==> src/rtl/uart_tx_fifo.sv <==
// uart_tx_fifo: byte queue between the ramio UART-out write strobe and the uarttx go/busy handshake.
// Latency: a byte pushed at edge N is popped onto ut_go/ut_data at edge N+1 at the earliest.
// Backpressure: the writer is never stalled; a push while full is dropped and latched in sticky overflow.
module uart_tx_fifo #(
  parameter int DepthBitWidth = 4
) (
  input  logic                     clk,
  input  logic                     rst,
  input  logic                     wr_en,
  input  logic [7:0]               wr_data,
  output logic                     full,
  output logic                     empty,
  output logic [DepthBitWidth:0]   count,
  output logic                     overflow,
  input  logic                     clr_overflow,
  output logic                     ut_go,
  output logic [7:0]               ut_data,
  input  logic                     ut_busy,
  output logic                     idle
);

  localparam int Depth = 1 << DepthBitWidth;

  typedef enum logic [1:0] {IDLE, SEND, WAIT_DONE, ACK} state_e;

  logic [7:0]               mem_q [Depth];
  logic [DepthBitWidth-1:0] wr_ptr_q, wr_ptr_d;
  logic [DepthBitWidth-1:0] rd_ptr_q, rd_ptr_d;
  logic [DepthBitWidth:0]   count_q, count_d;
  logic                     overflow_q, overflow_d;
  state_e                   state_q;
  logic                     ut_go_q;
  logic [7:0]               ut_data_q;
  logic                     push;
  logic                     pop;

  // Status is derived from registered state only, never from same-cycle inputs.
  assign empty    = (count_q == '0);
  // count never exceeds Depth, so its top bit alone means "exactly Depth entries".
  assign full     = count_q[DepthBitWidth];
  assign count    = count_q;
  assign overflow = overflow_q;
  assign ut_go    = ut_go_q;
  assign ut_data  = ut_data_q;
  assign idle     = empty && (state_q == IDLE);

  // Next-state for pointers, occupancy and the sticky overflow flag.
  always_comb begin
    push       = wr_en && !full;
    pop        = (state_q == IDLE) && !empty;
    wr_ptr_d   = push ? wr_ptr_q + DepthBitWidth'(1) : wr_ptr_q;
    rd_ptr_d   = pop  ? rd_ptr_q + DepthBitWidth'(1) : rd_ptr_q;
    count_d    = count_q;
    case ({push, pop})
      2'b10:   count_d = count_q + (DepthBitWidth+1)'(1);
      2'b01:   count_d = count_q - (DepthBitWidth+1)'(1);
      default: count_d = count_q;
    endcase
    overflow_d = overflow_q;
    if (clr_overflow) overflow_d = 1'b0;
    // A dropped push in the same cycle as a clear still leaves the flag set.
    if (wr_en && full) overflow_d = 1'b1;
  end

  // Storage array; no reset needed since empty slots are never read.
  always_ff @(posedge clk) begin
    if (!rst && push) mem_q[wr_ptr_q] <= wr_data;
  end

  // Pointer, occupancy and overflow registers.
  always_ff @(posedge clk) begin
    if (rst) begin
      wr_ptr_q   <= '0;
      rd_ptr_q   <= '0;
      count_q    <= '0;
      overflow_q <= 1'b0;
    end else begin
      wr_ptr_q   <= wr_ptr_d;
      rd_ptr_q   <= rd_ptr_d;
      count_q    <= count_d;
      overflow_q <= overflow_d;
    end
  end

  // Downstream handshake FSM: go stays high until busy has been seen and released, then one go-low ACK cycle.
  always_ff @(posedge clk) begin
    if (rst) begin
      state_q   <= IDLE;
      ut_go_q   <= 1'b0;
      ut_data_q <= 8'h00;
    end else begin
      case (state_q)
        IDLE: begin
          if (pop) begin
            ut_data_q <= mem_q[rd_ptr_q];
            ut_go_q   <= 1'b1;
            state_q   <= SEND;
          end
        end
        SEND: begin
          if (ut_busy) state_q <= WAIT_DONE;
        end
        WAIT_DONE: begin
          if (!ut_busy) begin
            ut_go_q <= 1'b0;
            state_q <= ACK;
          end
        end
        ACK: begin
          state_q <= IDLE;
        end
        default: begin
          ut_go_q <= 1'b0;
          state_q <= IDLE;
        end
      endcase
    end
  end

endmodule

==> config.mk <==
export PLATFORM = asap7
export DESIGN_NAME = uart_tx_fifo
export DESIGN_NICKNAME = d
export VERILOG_FILES = /design/src/rtl/uart_tx_fifo.sv
export SDC_FILE = /design/constraint.sdc
export NUM_CORES = 1
export LEC_CHECK = 0
export BUFFER_PORTS_ARGS = -buffer_cell BUFx2_ASAP7_75t_R
export CAP_MARGIN = 20
export CORE_ASPECT_RATIO = 1.4
export CORE_UTILIZATION = 35
export CORNER = WC
export CTS_BUF_LIST = BUFx8_ASAP7_75t_R BUFx16f_ASAP7_75t_R
export DETAILED_ROUTE_END_ITERATION = 10
export GPL_TIMING_DRIVEN = 0
export HOLD_SLACK_MARGIN = 6.0
export PLACE_DENSITY = 0.63
export SLEW_MARGIN = 25
export SYNTH_ARGS = -nofsm -noshare
export SYNTH_HDL_FRONTEND = slang
export SYNTH_SLANG_ARGS = --single-unit
==> constraint.sdc <==
# times in ps, capacitances in fF
create_clock -name clk -period 705 [get_ports clk]
set_input_delay 141 -clock clk [delete_from_list [all_inputs] [get_ports clk]]
set_output_delay 141 -clock clk [all_outputs]
set_load 0.5 [all_outputs]
**Yosys cells after proc, flatten, opt, wreduce, memory -nomap -nowiden**

Memories as Yosys holds them, arrays and structs flattened. A register that Yosys moved wholly into a read port is not among the register bits.
Index checks and enable logic that the tools add are counted.

- Muxes and demuxes: 12
- Add/sub/neg operators: 4
- Reduce and logical (&&, ||, !) cells: 16
- Eq/ne operators: 8

Operators by type and width:

| operator | number |
|---|---|
| $pmux W5 S2 | 1 |
| $add A4 B1 Y4 const B | 2 |
| $pmux W2 S4 | 1 |
| $eq A2 B2 Y1 const B | 3 |
| $mux W1 | 6 |
| $mux W2 | 3 |
| $ne A2 B2 Y1 const B | 3 |
| $reduce_and A3 Y1 | 2 |
| $reduce_bool A2 Y1 | 3 |
| $add A5 B1 Y5 const B | 1 |
| $logic_and A1 B1 Y1 | 5 |
| $logic_not A5 Y1 | 1 |
| $sub A5 B1 Y5 const B | 1 |
| $eq A2 B1 Y1 const B | 2 |
| $logic_not A1 Y1 | 3 |
| $logic_not A2 Y1 | 1 |
| $pmux W1 S2 | 1 |
| $reduce_and A2 Y1 | 1 |

- Logic and storage cells: 47
- Bits of input ports: 13
- Register bits: 17
- Memories: 1
- RAM bits: 128
- Output and inout bits: 18

Memories:

| name | words | width | read ports | clocked after memory_dff | write ports | RTL line | text |
|---|---|---|---|---|---|---|---|
| mem_q | 16 | 8 | 1 | 1 | 1 | 26 | `logic [7:0] mem_q [Depth];` |

**Depth between registers and ports, before layout**

Gate-level depths: netlist (run 1).

- Word-level depth: 5
- Gate-level depth with buffers: 13
- Depth with buffers taken out: 11

**Worst setup path before layout (run 1)**

OpenSTA, ideal clock, no wires.

- Kind: flip-flop to flip-flop
- From: register count_q[2] (netlist: count[2])
- To: register count_q[3] (netlist: count[3])
- Clock period less this slack: 627.9 ps
- Required time: 676.9 ps
- Path buffers: 1
- Arrival time: 599.7 ps
- Stages on the path, launching flop included: 13
- Setup slack: 77.1 ps
- Setup time: 28.1 ps
- Cells stage by stage: DFFHQNx1 -> AND5x2 -> NOR2x1 -> BUFx2 -> AND2x2 -> FAx1 -> INVx1 -> FAx1 -> INVx1 -> OR4x1 -> OA21x2 -> XNOR2x2 -> AND2x2

- Cells in the longest elaborated chain, start to end: 5
- Elaborated cells on any way between the ends: 9
- Classes of those cells: add/sub (2); eq/ne (2); mux (1); reduce/logical (4)

RTL lines:

| what | RTL line | text |
|---|---|---|
| from (decl) | 29 | `logic [DepthBitWidth:0] count_q, count_d;` |
| from (signal assigned) | 80 | `count_q <= count_d;` |
| $logic_not A5 Y1 * | 38 | `assign empty = (count_q == '0);` |
| via empty | 12 | `output logic empty,` |
| $logic_not A1 Y1 * | 50 | `pop = (state_q == IDLE) && !empty;` |
| $logic_and A1 B1 Y1 * | 50 |  |
| $eq A2 B1 Y1 or $eq A2 B2 Y1 (tied branches) | 54 | `case ({push, pop})` |
| $pmux W5 S2 or $reduce_bool A2 Y1 (tied branches) | n/a |  |

The timed path passes the listed nets; every way through them passes the cells marked *.
A chain may end at the register's enable or synchronous reset.

**Final worst setup path (run 1)**

- From: register count_q[2] (netlist: count[2])
- To: register count_q[3] (netlist: count[3])

- Cells in the longest elaborated chain, start to end: 5
- Elaborated cells on any way between the ends: 9
- Classes of those cells: add/sub (2); eq/ne (2); mux (1); reduce/logical (4)

RTL lines:

| what |
|---|
| branches (longest 5 deep; another with $sub A5 B1 Y5) |

Several ways; the timed one is not identified.

==> impl_metrics.json, run 1 <==
{
  "outcome": "finished clean",
  "clock_skew_ps": 15.6,
  "area_delta_synth_final_pct": 12.4,
  "dp_hpwl_um": 1840,
  "synth_nets": 844,
  "globalplace.congestion": 0.589,
  "numClockSinks": 153,
  "synth.top_cell.area_share": 0.419,
  "p_leak_nw": 1530,
  "wl_m3_um": 1370,
  "overflow": 0,
  "clock.fmax_ghz": 1.48,
  "m2_usage": 0.167,
  "cts_tree": "done",
  "insertion_delay_ps": 120,
  "crit_start": "count[2]",
  "rr_endpoint": "count[3]",
  "grt_pass1_wl_um": 3730,
  "final_util": 0.397,
  "firstDrtPassIters": 4,
  "dr_wl_m4_um": 170,
  "grt_pass1_vias": 6573,
  "fp.dieH_um": 22.6,
  "seqCellArea_um2": 44.6,
  "cts_resized": 0,
  "slowest_stage": "DFFHQNx1",
  "drive_gt1_frac": 0.383,
  "dr.first_iter.drc_count": 94,
  "endpoint_kind": "register",
  "mostFrequentLayoutCells": "NAND2x1 (165), DFFHQNx1 (153), INVx1 (99)",
  "fillers": 1447,
  "crit_required_ps": 800,
  "final_antenna_net_count": 0,
  "worst_hold_path.num_cells": 3,
  "core_area_um2": 301,
  "worst_ep_arrival_time_ps": 772,
  "ctsHoldBuffers": 0,
  "syn_area_um2": 106,
  "reg2reg_depth": 12,
  "diodes": 0,
  "synth-seq-cells": 153,
  "pre_cts_ws_ps": 32.5,
  "clock_path_buffers": 2,
  "worst_pin_slew_ps": 146,
  "synth_top_area_cell": "DFFHQNx1",
  "m4_usage": 0.0167,
  "rows": 76,
  "post-cts-setup-buffer-count": 0,
  "yosys-top-cells-area": "DFFHQNx1 (42%), NAND2x1 (14%), OA21x2 (8.6%)",
  "synth.distinct_cells": 31,
  "path_clk_slew_ps": 18,
  "rsz0062_at_grt": "no",
  "relSlewSlack": 0.545,
  "root_buffer": "BUFx8",
  "hold_viol": 0,
  "htreeDepth": 4,
  "finalWorstSetupSlack_ps": 27.8,
  "cap_violations": 0,
  "die-area_um2": 379,
  "worstPathCellList": "AND5x2 -> NOR2x1 -> BUFx2 -> AND2x2 -> FAx1 -> INVx1 -> FAx1 -> INVx1 -> OR4x1 -> OA21x2 -> XNOR2x2 -> AND2x2",
  "critPathKind": "register to register",
  "cp_max_fo": 10,
  "hold_end": "overflow",
  "drc": 0,
  "design_area_um2": 120,
  "r2r_setup_slack_ps": 28,
  "whs_ps": 62.0,
  "io_pins": 31,
  "fin_nets": 893,
  "startpoint_type": "register",
  "wl_per_cell_um": 2.43,
  "yosys_warnings": 1,
  "timing.final.max_slew_violations": 0,
  "portBuffers": 30,
  "start_util": 0.353,
  "multi_input_area_um2": 50.2,
  "p_per_area_nw_per_um2": 6860,
  "drt-m2-wl_um": 903,
  "hp-class": "input pin to register",
  "setup_viol": 0,
  "die_w_um": 16.7,
  "vias_per_cell": 7.08,
  "seq_area_frac_synth": 0.419,
  "synth_cells": 829,
  "cts_buffers": 17,
  "finalCriticalPeriod_ps": 677,
  "critPathBufInv": 3,
  "busiest_layer": "M3",
  "max_stage_delay_ps": 109,
  "grt_max_degree": 17,
  "reg2reg_from": "count[2]",
  "grt_util_m3": 0.183,
  "ir_drop_mv": 2.10,
  "track_usage": 0.0818,
  "layout_commonest_cell": "NAND2x1",
  "vias": 7380,
  "dpl-instance-area_um2": 113,
  "setup_tns_ps": 0,
  "postRouteWirelength_um": 2530,
  "min-delay-start": "clr_overflow",
  "crit_family": "simple AND/OR/NAND/NOR gates",
  "syn_avg_cell_area_um2": 0.128,
  "timing.final.crit_share": 0.961
}
-- worst max path at each step --
stage / endpoint / cells after the start
after floorplan: count[3] / 12
after global placement: count[3] / 12
after CTS: count[3] / 12
final: count[3] / 12
after detailed placement: count[3] / 12
after global routing: count[3] / 12
-- metal layers --
metal	vias to the layer above	part of all wire
M1	2836	-
M2	4092	0.36
M3	388	0.54
M4	64	0.067
M5	0	0.035
M6	0	0
M7	-	0
-- final cells by class --
type                    instances  share of cell area
repair buffers                 30              0.0183
plain buffers                  76              0.0625
well taps                     152              0.0370
clock buffers                  19              0.0497
multi-input cells             505               0.419
inverters                      95              0.0350
clock inverters                12             0.00560
flip-flops and latches        153               0.373
-- cells in the mapped netlist (all sizes together) --
cell and number:
OA33 16, NAND2 165, OAI22 1, INV 95, AOI21 1, OR4 3, XNOR2 7, OAI21 3
OR3 11, OR2 7, AND4 1, AND2 10, AND5 2, AND3 14, OR5 4, NAND3 1
DFFHQN 153, OA211 76, OA21 90, FA 2, BUF 76, NOR2 38, AO21 53
-- stage by stage --
step / power (mW) / instances
floorplan: 0.541 / 829
global placement: 0.594 / 1011
detailed placement: 0.594 / 1011
CTS: 0.823 / 1042
global route: 0.843 / 1042
finish: 0.821 / 1042
-- kinds of logic after synthesis --
logic type,Yosys count,synth area share
xor+xnor,7,0.0107
fa+ha+maj,2,0.00384
flops,153,0.419
buf+inv,171,0.110
simple gates,256,0.216
compound gates,240,0.241
-- where the power goes --
group	switching [mW]	internal, mW	leakage [nW]
combinational	0.131	0.161	905
clock	0.0857	0.145	138
sequential	0.0270	0.269	488
total	0.243	0.576	1530
-- worst register-to-register path, delay by kind of cell (launching register included) --
family | cells | stage delay (ps)
fa+ha+maj | 2 | 90
simple gates | 5 | 258
flops | 1 | 109
buf+inv | 3 | 125
compound gates | 1 | 29
xor+xnor | 1 | 42
-- sequential cells by signal, summed over array words and instances (netlist names) --
| signal | flops |
|---|---|
| rd_ptr_q | 4 |
| wr_ptr_q | 4 |
| ut_data | 8 |
| overflow | 1 |
| ut_go | 1 |
| mem_q | 128 |
| count | 5 |
| state_q | 2 |
Note: power is estimated with default switching activity, not from simulation.
==> run 2: changes to the inputs <==
--- a/config.mk
+++ b/config.mk
@@ -5,15 +5,18 @@
 export SDC_FILE = /design/constraint.sdc
 export NUM_CORES = 1
 export LEC_CHECK = 0
+export ABC_AREA = 1
 export BUFFER_PORTS_ARGS = -buffer_cell BUFx2_ASAP7_75t_R
 export CAP_MARGIN = 20
 export CORE_ASPECT_RATIO = 1.4
 export CORE_UTILIZATION = 35
 export CORNER = WC
 export CTS_BUF_LIST = BUFx8_ASAP7_75t_R BUFx16f_ASAP7_75t_R
+export CTS_CLUSTER_DIAMETER = 50
 export DETAILED_ROUTE_END_ITERATION = 10
 export GPL_TIMING_DRIVEN = 0
 export HOLD_SLACK_MARGIN = 6.0
+export MAX_ROUTING_LAYER = M5
 export PLACE_DENSITY = 0.63
 export SLEW_MARGIN = 25
 export SYNTH_ARGS = -nofsm -noshare
==> run 2 against run 1 <==
Against the previous run: clock power rose by 11%; maximum frequency rose by 22%; largest power group unchanged; setup slack improved by 120 ps; cell count fell by 1.9%; via count fell by 5.5%; non-clock buffer count fell by 17; core utilization rose by 0.56 points; register-to-register slack improved by 120 ps; clock-buffer cell count rose by 3.
==> impl_metrics.json, run 2 <==
{
  "outcome": "finished clean",
  "cap_violations": 0,
  "final_util": 0.403,
  "cp_max_fo": 5,
  "cts_buffers": 17,
  "synth-seq-cells": 153,
  "insertion_delay_ps": 115,
  "largest_reg_flops": 128,
  "grt_max_degree": 17,
  "numClockSinks": 153,
  "endpoint_kind": "register",
  "post-cts-setup-buffer-count": 0,
  "synth_nets": 827,
  "p_int_mw": 0.576,
  "io_pins": 31,
  "start_util": 0.355,
  "p_seq_frac": 0.354,
  "synth_cells": 812,
  "postRouteWirelength_um": 2360,
  "relSlewSlack": 0.643,
  "dp_hpwl_um": 1730,
  "top_register": "mem_q",
  "syn_area_um2": 105,
  "crit_required_ps": 816,
  "hold_viol": 0,
  "die-area_um2": 373,
  "yosys-top-cells-area": "DFFHQNx1 (43%), AO21x1 (19%), NOR2x1 (12%)",
  "drc": 0,
  "fin_total_pwr_mw": 0.857,
  "firstDrtPassIters": 4,
  "area_delta_synth_final_pct": 13.5,
  "p_leak_nw": 1560,
  "synth.distinct_cells": 27,
  "yosysMostFrequentCell": "AO21x1",
  "pre_cts_ws_ps": 122,
  "dr.first_iter.drc_count": 105,
  "core_area_um2": 295,
  "grt_pass1_wl_um": 3580,
  "synthArstFlopShare": 0,
  "fin_nets": 875,
  "rows": 75,
  "synth_top_area_cell": "DFFHQNx1",
  "cts_resized": 0,
  "wl_per_cell_um": 2.31,
  "mostFrequentLayoutCells": "AO21x1 (231), DFFHQNx1 (153), NOR2x1 (141)",
  "finalCriticalPeriod_ps": 555,
  "vias": 6974,
  "critPathKind": "register to register",
  "synth.top_cell.area_share": 0.426,
  "clock_skew_ps": 9.90,
  "p_clk_frac": 0.298,
  "pwr-share-comb": 0.348,
  "timing.final.max_slew_violations": 0,
  "design_area_um2": 119,
  "worst_pin_slew_ps": 114,
  "path_clk_slew_ps": 19,
  "seq_area_frac_synth": 0.426,
  "syn_avg_cell_area_um2": 0.129,
  "diodes": 0,
  "swShare": 0.326,
  "final_antenna_net_count": 0,
  "track_usage": 0.102,
  "timing.final.crit_share": 0.787,
  "p_per_area_nw_per_um2": 7210,
  "grt_pass1_vias": 6484,
  "hp-class": "input pin to register",
  "cts_tree": "done",
  "yosys_warnings": 1,
  "setup_tns_ps": 0,
  "clock_path_buffers": 2,
  "synthFlopType": "DFFHQNx1",
  "setup_viol": 0,
  "ir_drop_mv": 1.88,
  "ctsHoldBuffers": 0,
  "htreeDepth": 4,
  "die_w_um": 16.6,
  "clock.fmax_ghz": 1.80,
  "drive_gt1_frac": 0.224,
  "root_buffer": "BUFx8",
  "worst_ep_arrival_time_ps": 665,
  "overflow": 0,
  "switching_power_mw": 0.280,
  "rsz0062_at_grt": "no",
  "globalplace.congestion": 0.647,
  "vias_per_cell": 6.82,
  "portBuffers": 29,
  "startpoint_type": "register",
  "finalWorstSetupSlack_ps": 150,
  "dpl-instance-area_um2": 111,
  "synthTopCellsByCount": "AO21x1 (231), DFFHQNx1 (153), NOR2x1 (141)",
  "layout_commonest_cell": "AO21x1",
  "fp.dieH_um": 22.5
}
## run 2: cell type report
cell class | count | area [um2]
clock inverters | 9 | 1.08
multi-input cells | 560 | 52.7
repair buffers | 29 | 2.11
inverters | 39 | 1.84
clock buffers | 22 | 6.62
fillers | 1449 | 176
well taps | 150 | 4.37
flip-flops and latches | 153 | 44.6
plain buffers | 60 | 5.55
## run 2: metal layers
layer / up-vias / GRT usage / wire, um / share of wire
M1: 2801 / - / - / -
M2: 3860 / 0.170 / 942 / 0.40
M3: 283 / 0.170 / 1240 / 0.53
M4: 30 / 0.0179 / 126 / 0.053
M5: 0 / 0.0193 / 48 / 0.020
M6: 0 / - / 0 / 0
M7: - / - / 0 / 0
## run 2: power by group through the flow
| stage | clock network [mW] | logic [mW] | registers [mW] |
|---|---|---|---|
| CTS | 0.258 | 0.299 | 0.303 |
| global placement | 0 | 0.297 | 0.309 |
| floorplan | 0 | 0.246 | 0.305 |
| detailed placement | 0 | 0.298 | 0.309 |
| global route | 0.265 | 0.314 | 0.305 |
| finish | 0.256 | 0.298 | 0.303 |
## run 2: final timing paths
path	from	end	slack (ps)	cells past startpoint
hold / removal	rst	rd_ptr_q[1]	66	3
setup reg to reg	count[3]	count[3]	150	11
setup / recovery	count[3]	count[3]	150	11
hold reg to reg	count[2]	count[2]	89	1
## run 2: worst max-delay path, cell delays in order (launching register included)
cell and delay [ps]:
DFFHQNx1 100, NAND2x1 46, OAI21x1 53, NOR2x1 63
FAx1 46, INVx1 40, FAx1 44, XOR2x2 50
INVx1 19, NOR2x1 19, AO21x1 33, OA21x2 36
## run 2: per-stage QoR
| stage | instances | hold slack (ps) |
|---|---|---|
| global placement | 991 | 88.1 |
| CTS | 1022 | 63.8 |
| detailed placement | 991 | 89.0 |
| global route | 1022 | 64.4 |
| floorplan | 812 | 83.8 |
| finish | 1022 | 65.7 |
## run 2: cells by family (layout without fill, tap and decap cells)
family          count (synthesis)  in the layout  synth area share
buf+inv                        99            159            0.0706
compound gates                331            331             0.301
simple gates                  226            226             0.197
fa+ha+maj                       2              2           0.00390
flops                         153            153             0.426
xor+xnor                        1              1           0.00153
==> run 3: changes to the inputs <==
==> constraint.sdc (replaced) <==
# times in ps, capacitances in fF
create_clock -name clk -period 574 [get_ports clk]
set_input_delay 114.8 -clock clk [delete_from_list [all_inputs] [get_ports clk]]
set_output_delay 114.8 -clock clk [all_outputs]
set_load 0.5 [all_outputs]
==> run 3 against run 2 <==
Against the previous run: setup slack worse by 110 ps; register-to-register slack worse by 110 ps; largest cell class unchanged; die area did not move; cell count unchanged; core utilization barely moved; highest routed layer unchanged; critical path type unchanged.
==> impl_metrics.json, run 3 (synthesis results as in run 2) <==
{
  "worst_ep_arrival_time_ps": 648,
  "cts_buffers": 17,
  "vias": 6969,
  "worstPathCellList": "NAND2x1 -> OAI21x1 -> NOR2x2 -> FAx1 -> INVx1 -> FAx1 -> XOR2x2 -> INVx1 -> NOR2x1 -> AO21x1 -> OA21x2",
  "post-cts-setup-buffer-count": 0,
  "wl_m3_um": 1240,
  "io_pins": 31,
  "clock.fmax_ghz": 1.86,
  "grt_pass1_vias": 6484,
  "slowest_stage": "DFFHQNx1",
  "cp_max_fo": 5,
  "cap_violations": 0,
  "core_area_um2": 295,
  "timing.final.crit_share": 0.936,
  "dr_wl_m4_um": 126,
  "critPathKind": "register to register",
  "dp_hpwl_um": 1730,
  "ctsHoldBuffers": 0,
  "clock_skew_ps": 9.90,
  "grt_max_degree": 17,
  "path_clk_slew_ps": 19,
  "start_util": 0.355,
  "endpoint_kind": "register",
  "track_usage": 0.102,
  "dr.first_iter.drc_count": 110,
  "diodes": 0,
  "crit_required_ps": 685,
  "cts_tree": "done",
  "fp.dieH_um": 22.5,
  "finalCriticalPeriod_ps": 537,
  "htreeDepth": 4,
  "clock_path_buffers": 2,
  "drc": 0,
  "ir_drop_mv": 2.31,
  "overflow": 0,
  "setup_tns_ps": 0,
  "layout_commonest_cell": "AO21x1",
  "insertion_delay_ps": 115,
  "die-area_um2": 373,
  "die_w_um": 16.6,
  "max_stage_delay_ps": 100,
  "fillers": 1448,
  "numClockSinks": 153,
  "worst_pin_slew_ps": 114,
  "drt-m2-wl_um": 942,
  "rows": 75,
  "top_register": "mem_q",
  "setup_viol": 0,
  "portBuffers": 29,
  "final_antenna_net_count": 0,
  "startpoint_type": "register",
  "timing.final.max_slew_violations": 0,
  "rsz0062_at_grt": "no",
  "mostFrequentLayoutCells": "AO21x1 (231), DFFHQNx1 (153), NOR2x1 (140)",
  "largest_reg_flops": 128,
  "area_delta_synth_final_pct": 13.6,
  "drive_gt1_frac": 0.225,
  "fin_nets": 875,
  "firstDrtPassIters": 4,
  "vias_per_cell": 6.82,
  "cts_resized": 0,
  "outcome": "finished clean",
  "relSlewSlack": 0.643,
  "postRouteWirelength_um": 2360,
  "wl_per_cell_um": 2.31,
  "p_per_area_nw_per_um2": 8860,
  "globalplace.congestion": 0.647,
  "root_buffer": "BUFx8",
  "p_leak_nw": 1560,
  "whs_ps": 39.5,
  "grt_pass1_wl_um": 3580,
  "hold_viol": 0,
  "hp-class": "input pin to register",
  "dpl-instance-area_um2": 111,
  "design_area_um2": 119
}
-- run 3: changes by cell type in the layout (fill, tap and decap cells not counted) --
cell | before | now
NOR2x2 | 7 | 8
NOR2x1 | 141 | 140
-- run 3: area by class of cell --
class	count	area, um2	area share
Multi-Input combinational cell	560	52.8	0.443
Sequential cell	153	44.6	0.375
Clock buffer	22	6.62	0.0557
Buffer	60	5.55	0.0467
Tap cell	150	4.37	0.0368
Timing Repair Buffer	29	2.11	0.0178
Inverter	39	1.84	0.0154
Clock inverter	9	1.08	0.00907
-- run 3: critical path: cells and delay by family (launching register included) --
kind	cells	cell delay, ps
flops	1	100
fa+ha+maj	2	83
buf+inv	2	58
compound gates	3	128
simple gates	3	114
xor+xnor	1	49
-- run 3: where the power goes --
part	leakage [nW]	switching, mW	internal [mW]
Sequential	490	0.0354	0.336
Combinational	910	0.194	0.172
Clock	159	0.114	0.200
-- run 3: metrics by stage --
step / instances / total power, mW / utilization / setup WS (ps)
after CTS: 1022 / 1.06 / 0.403 / 17.5
final: 1022 / 1.05 / 0.403 / 36.7
after floorplan: 812 / 0.676 / - / 50.0
after global placement: 991 / 0.744 / 0.377 / 20.0
after global routing: 1022 / 1.09 / 0.403 / 7.96
after detailed placement: 991 / 0.745 / 0.377 / 15.4
-- run 3: per-layer routing --
layer / part of all wire / track usage
M6: 0 / -
M7: 0 / -
M2: 0.40 / 0.170
M5: 0.020 / 0.0193
M4: 0.053 / 0.0179
M3: 0.53 / 0.170
-- run 3: worst paths after layout --
kind / from / end / slack, ps / depth (start not counted)
worst min register to register: count[2] / count[2] / 89 / 1
worst max register to register: count[3] / count[3] / 37 / 11
worst max-delay path: count[3] / count[3] / 37 / 11
worst min-delay path: rst / rd_ptr_q[1] / 39 / 3
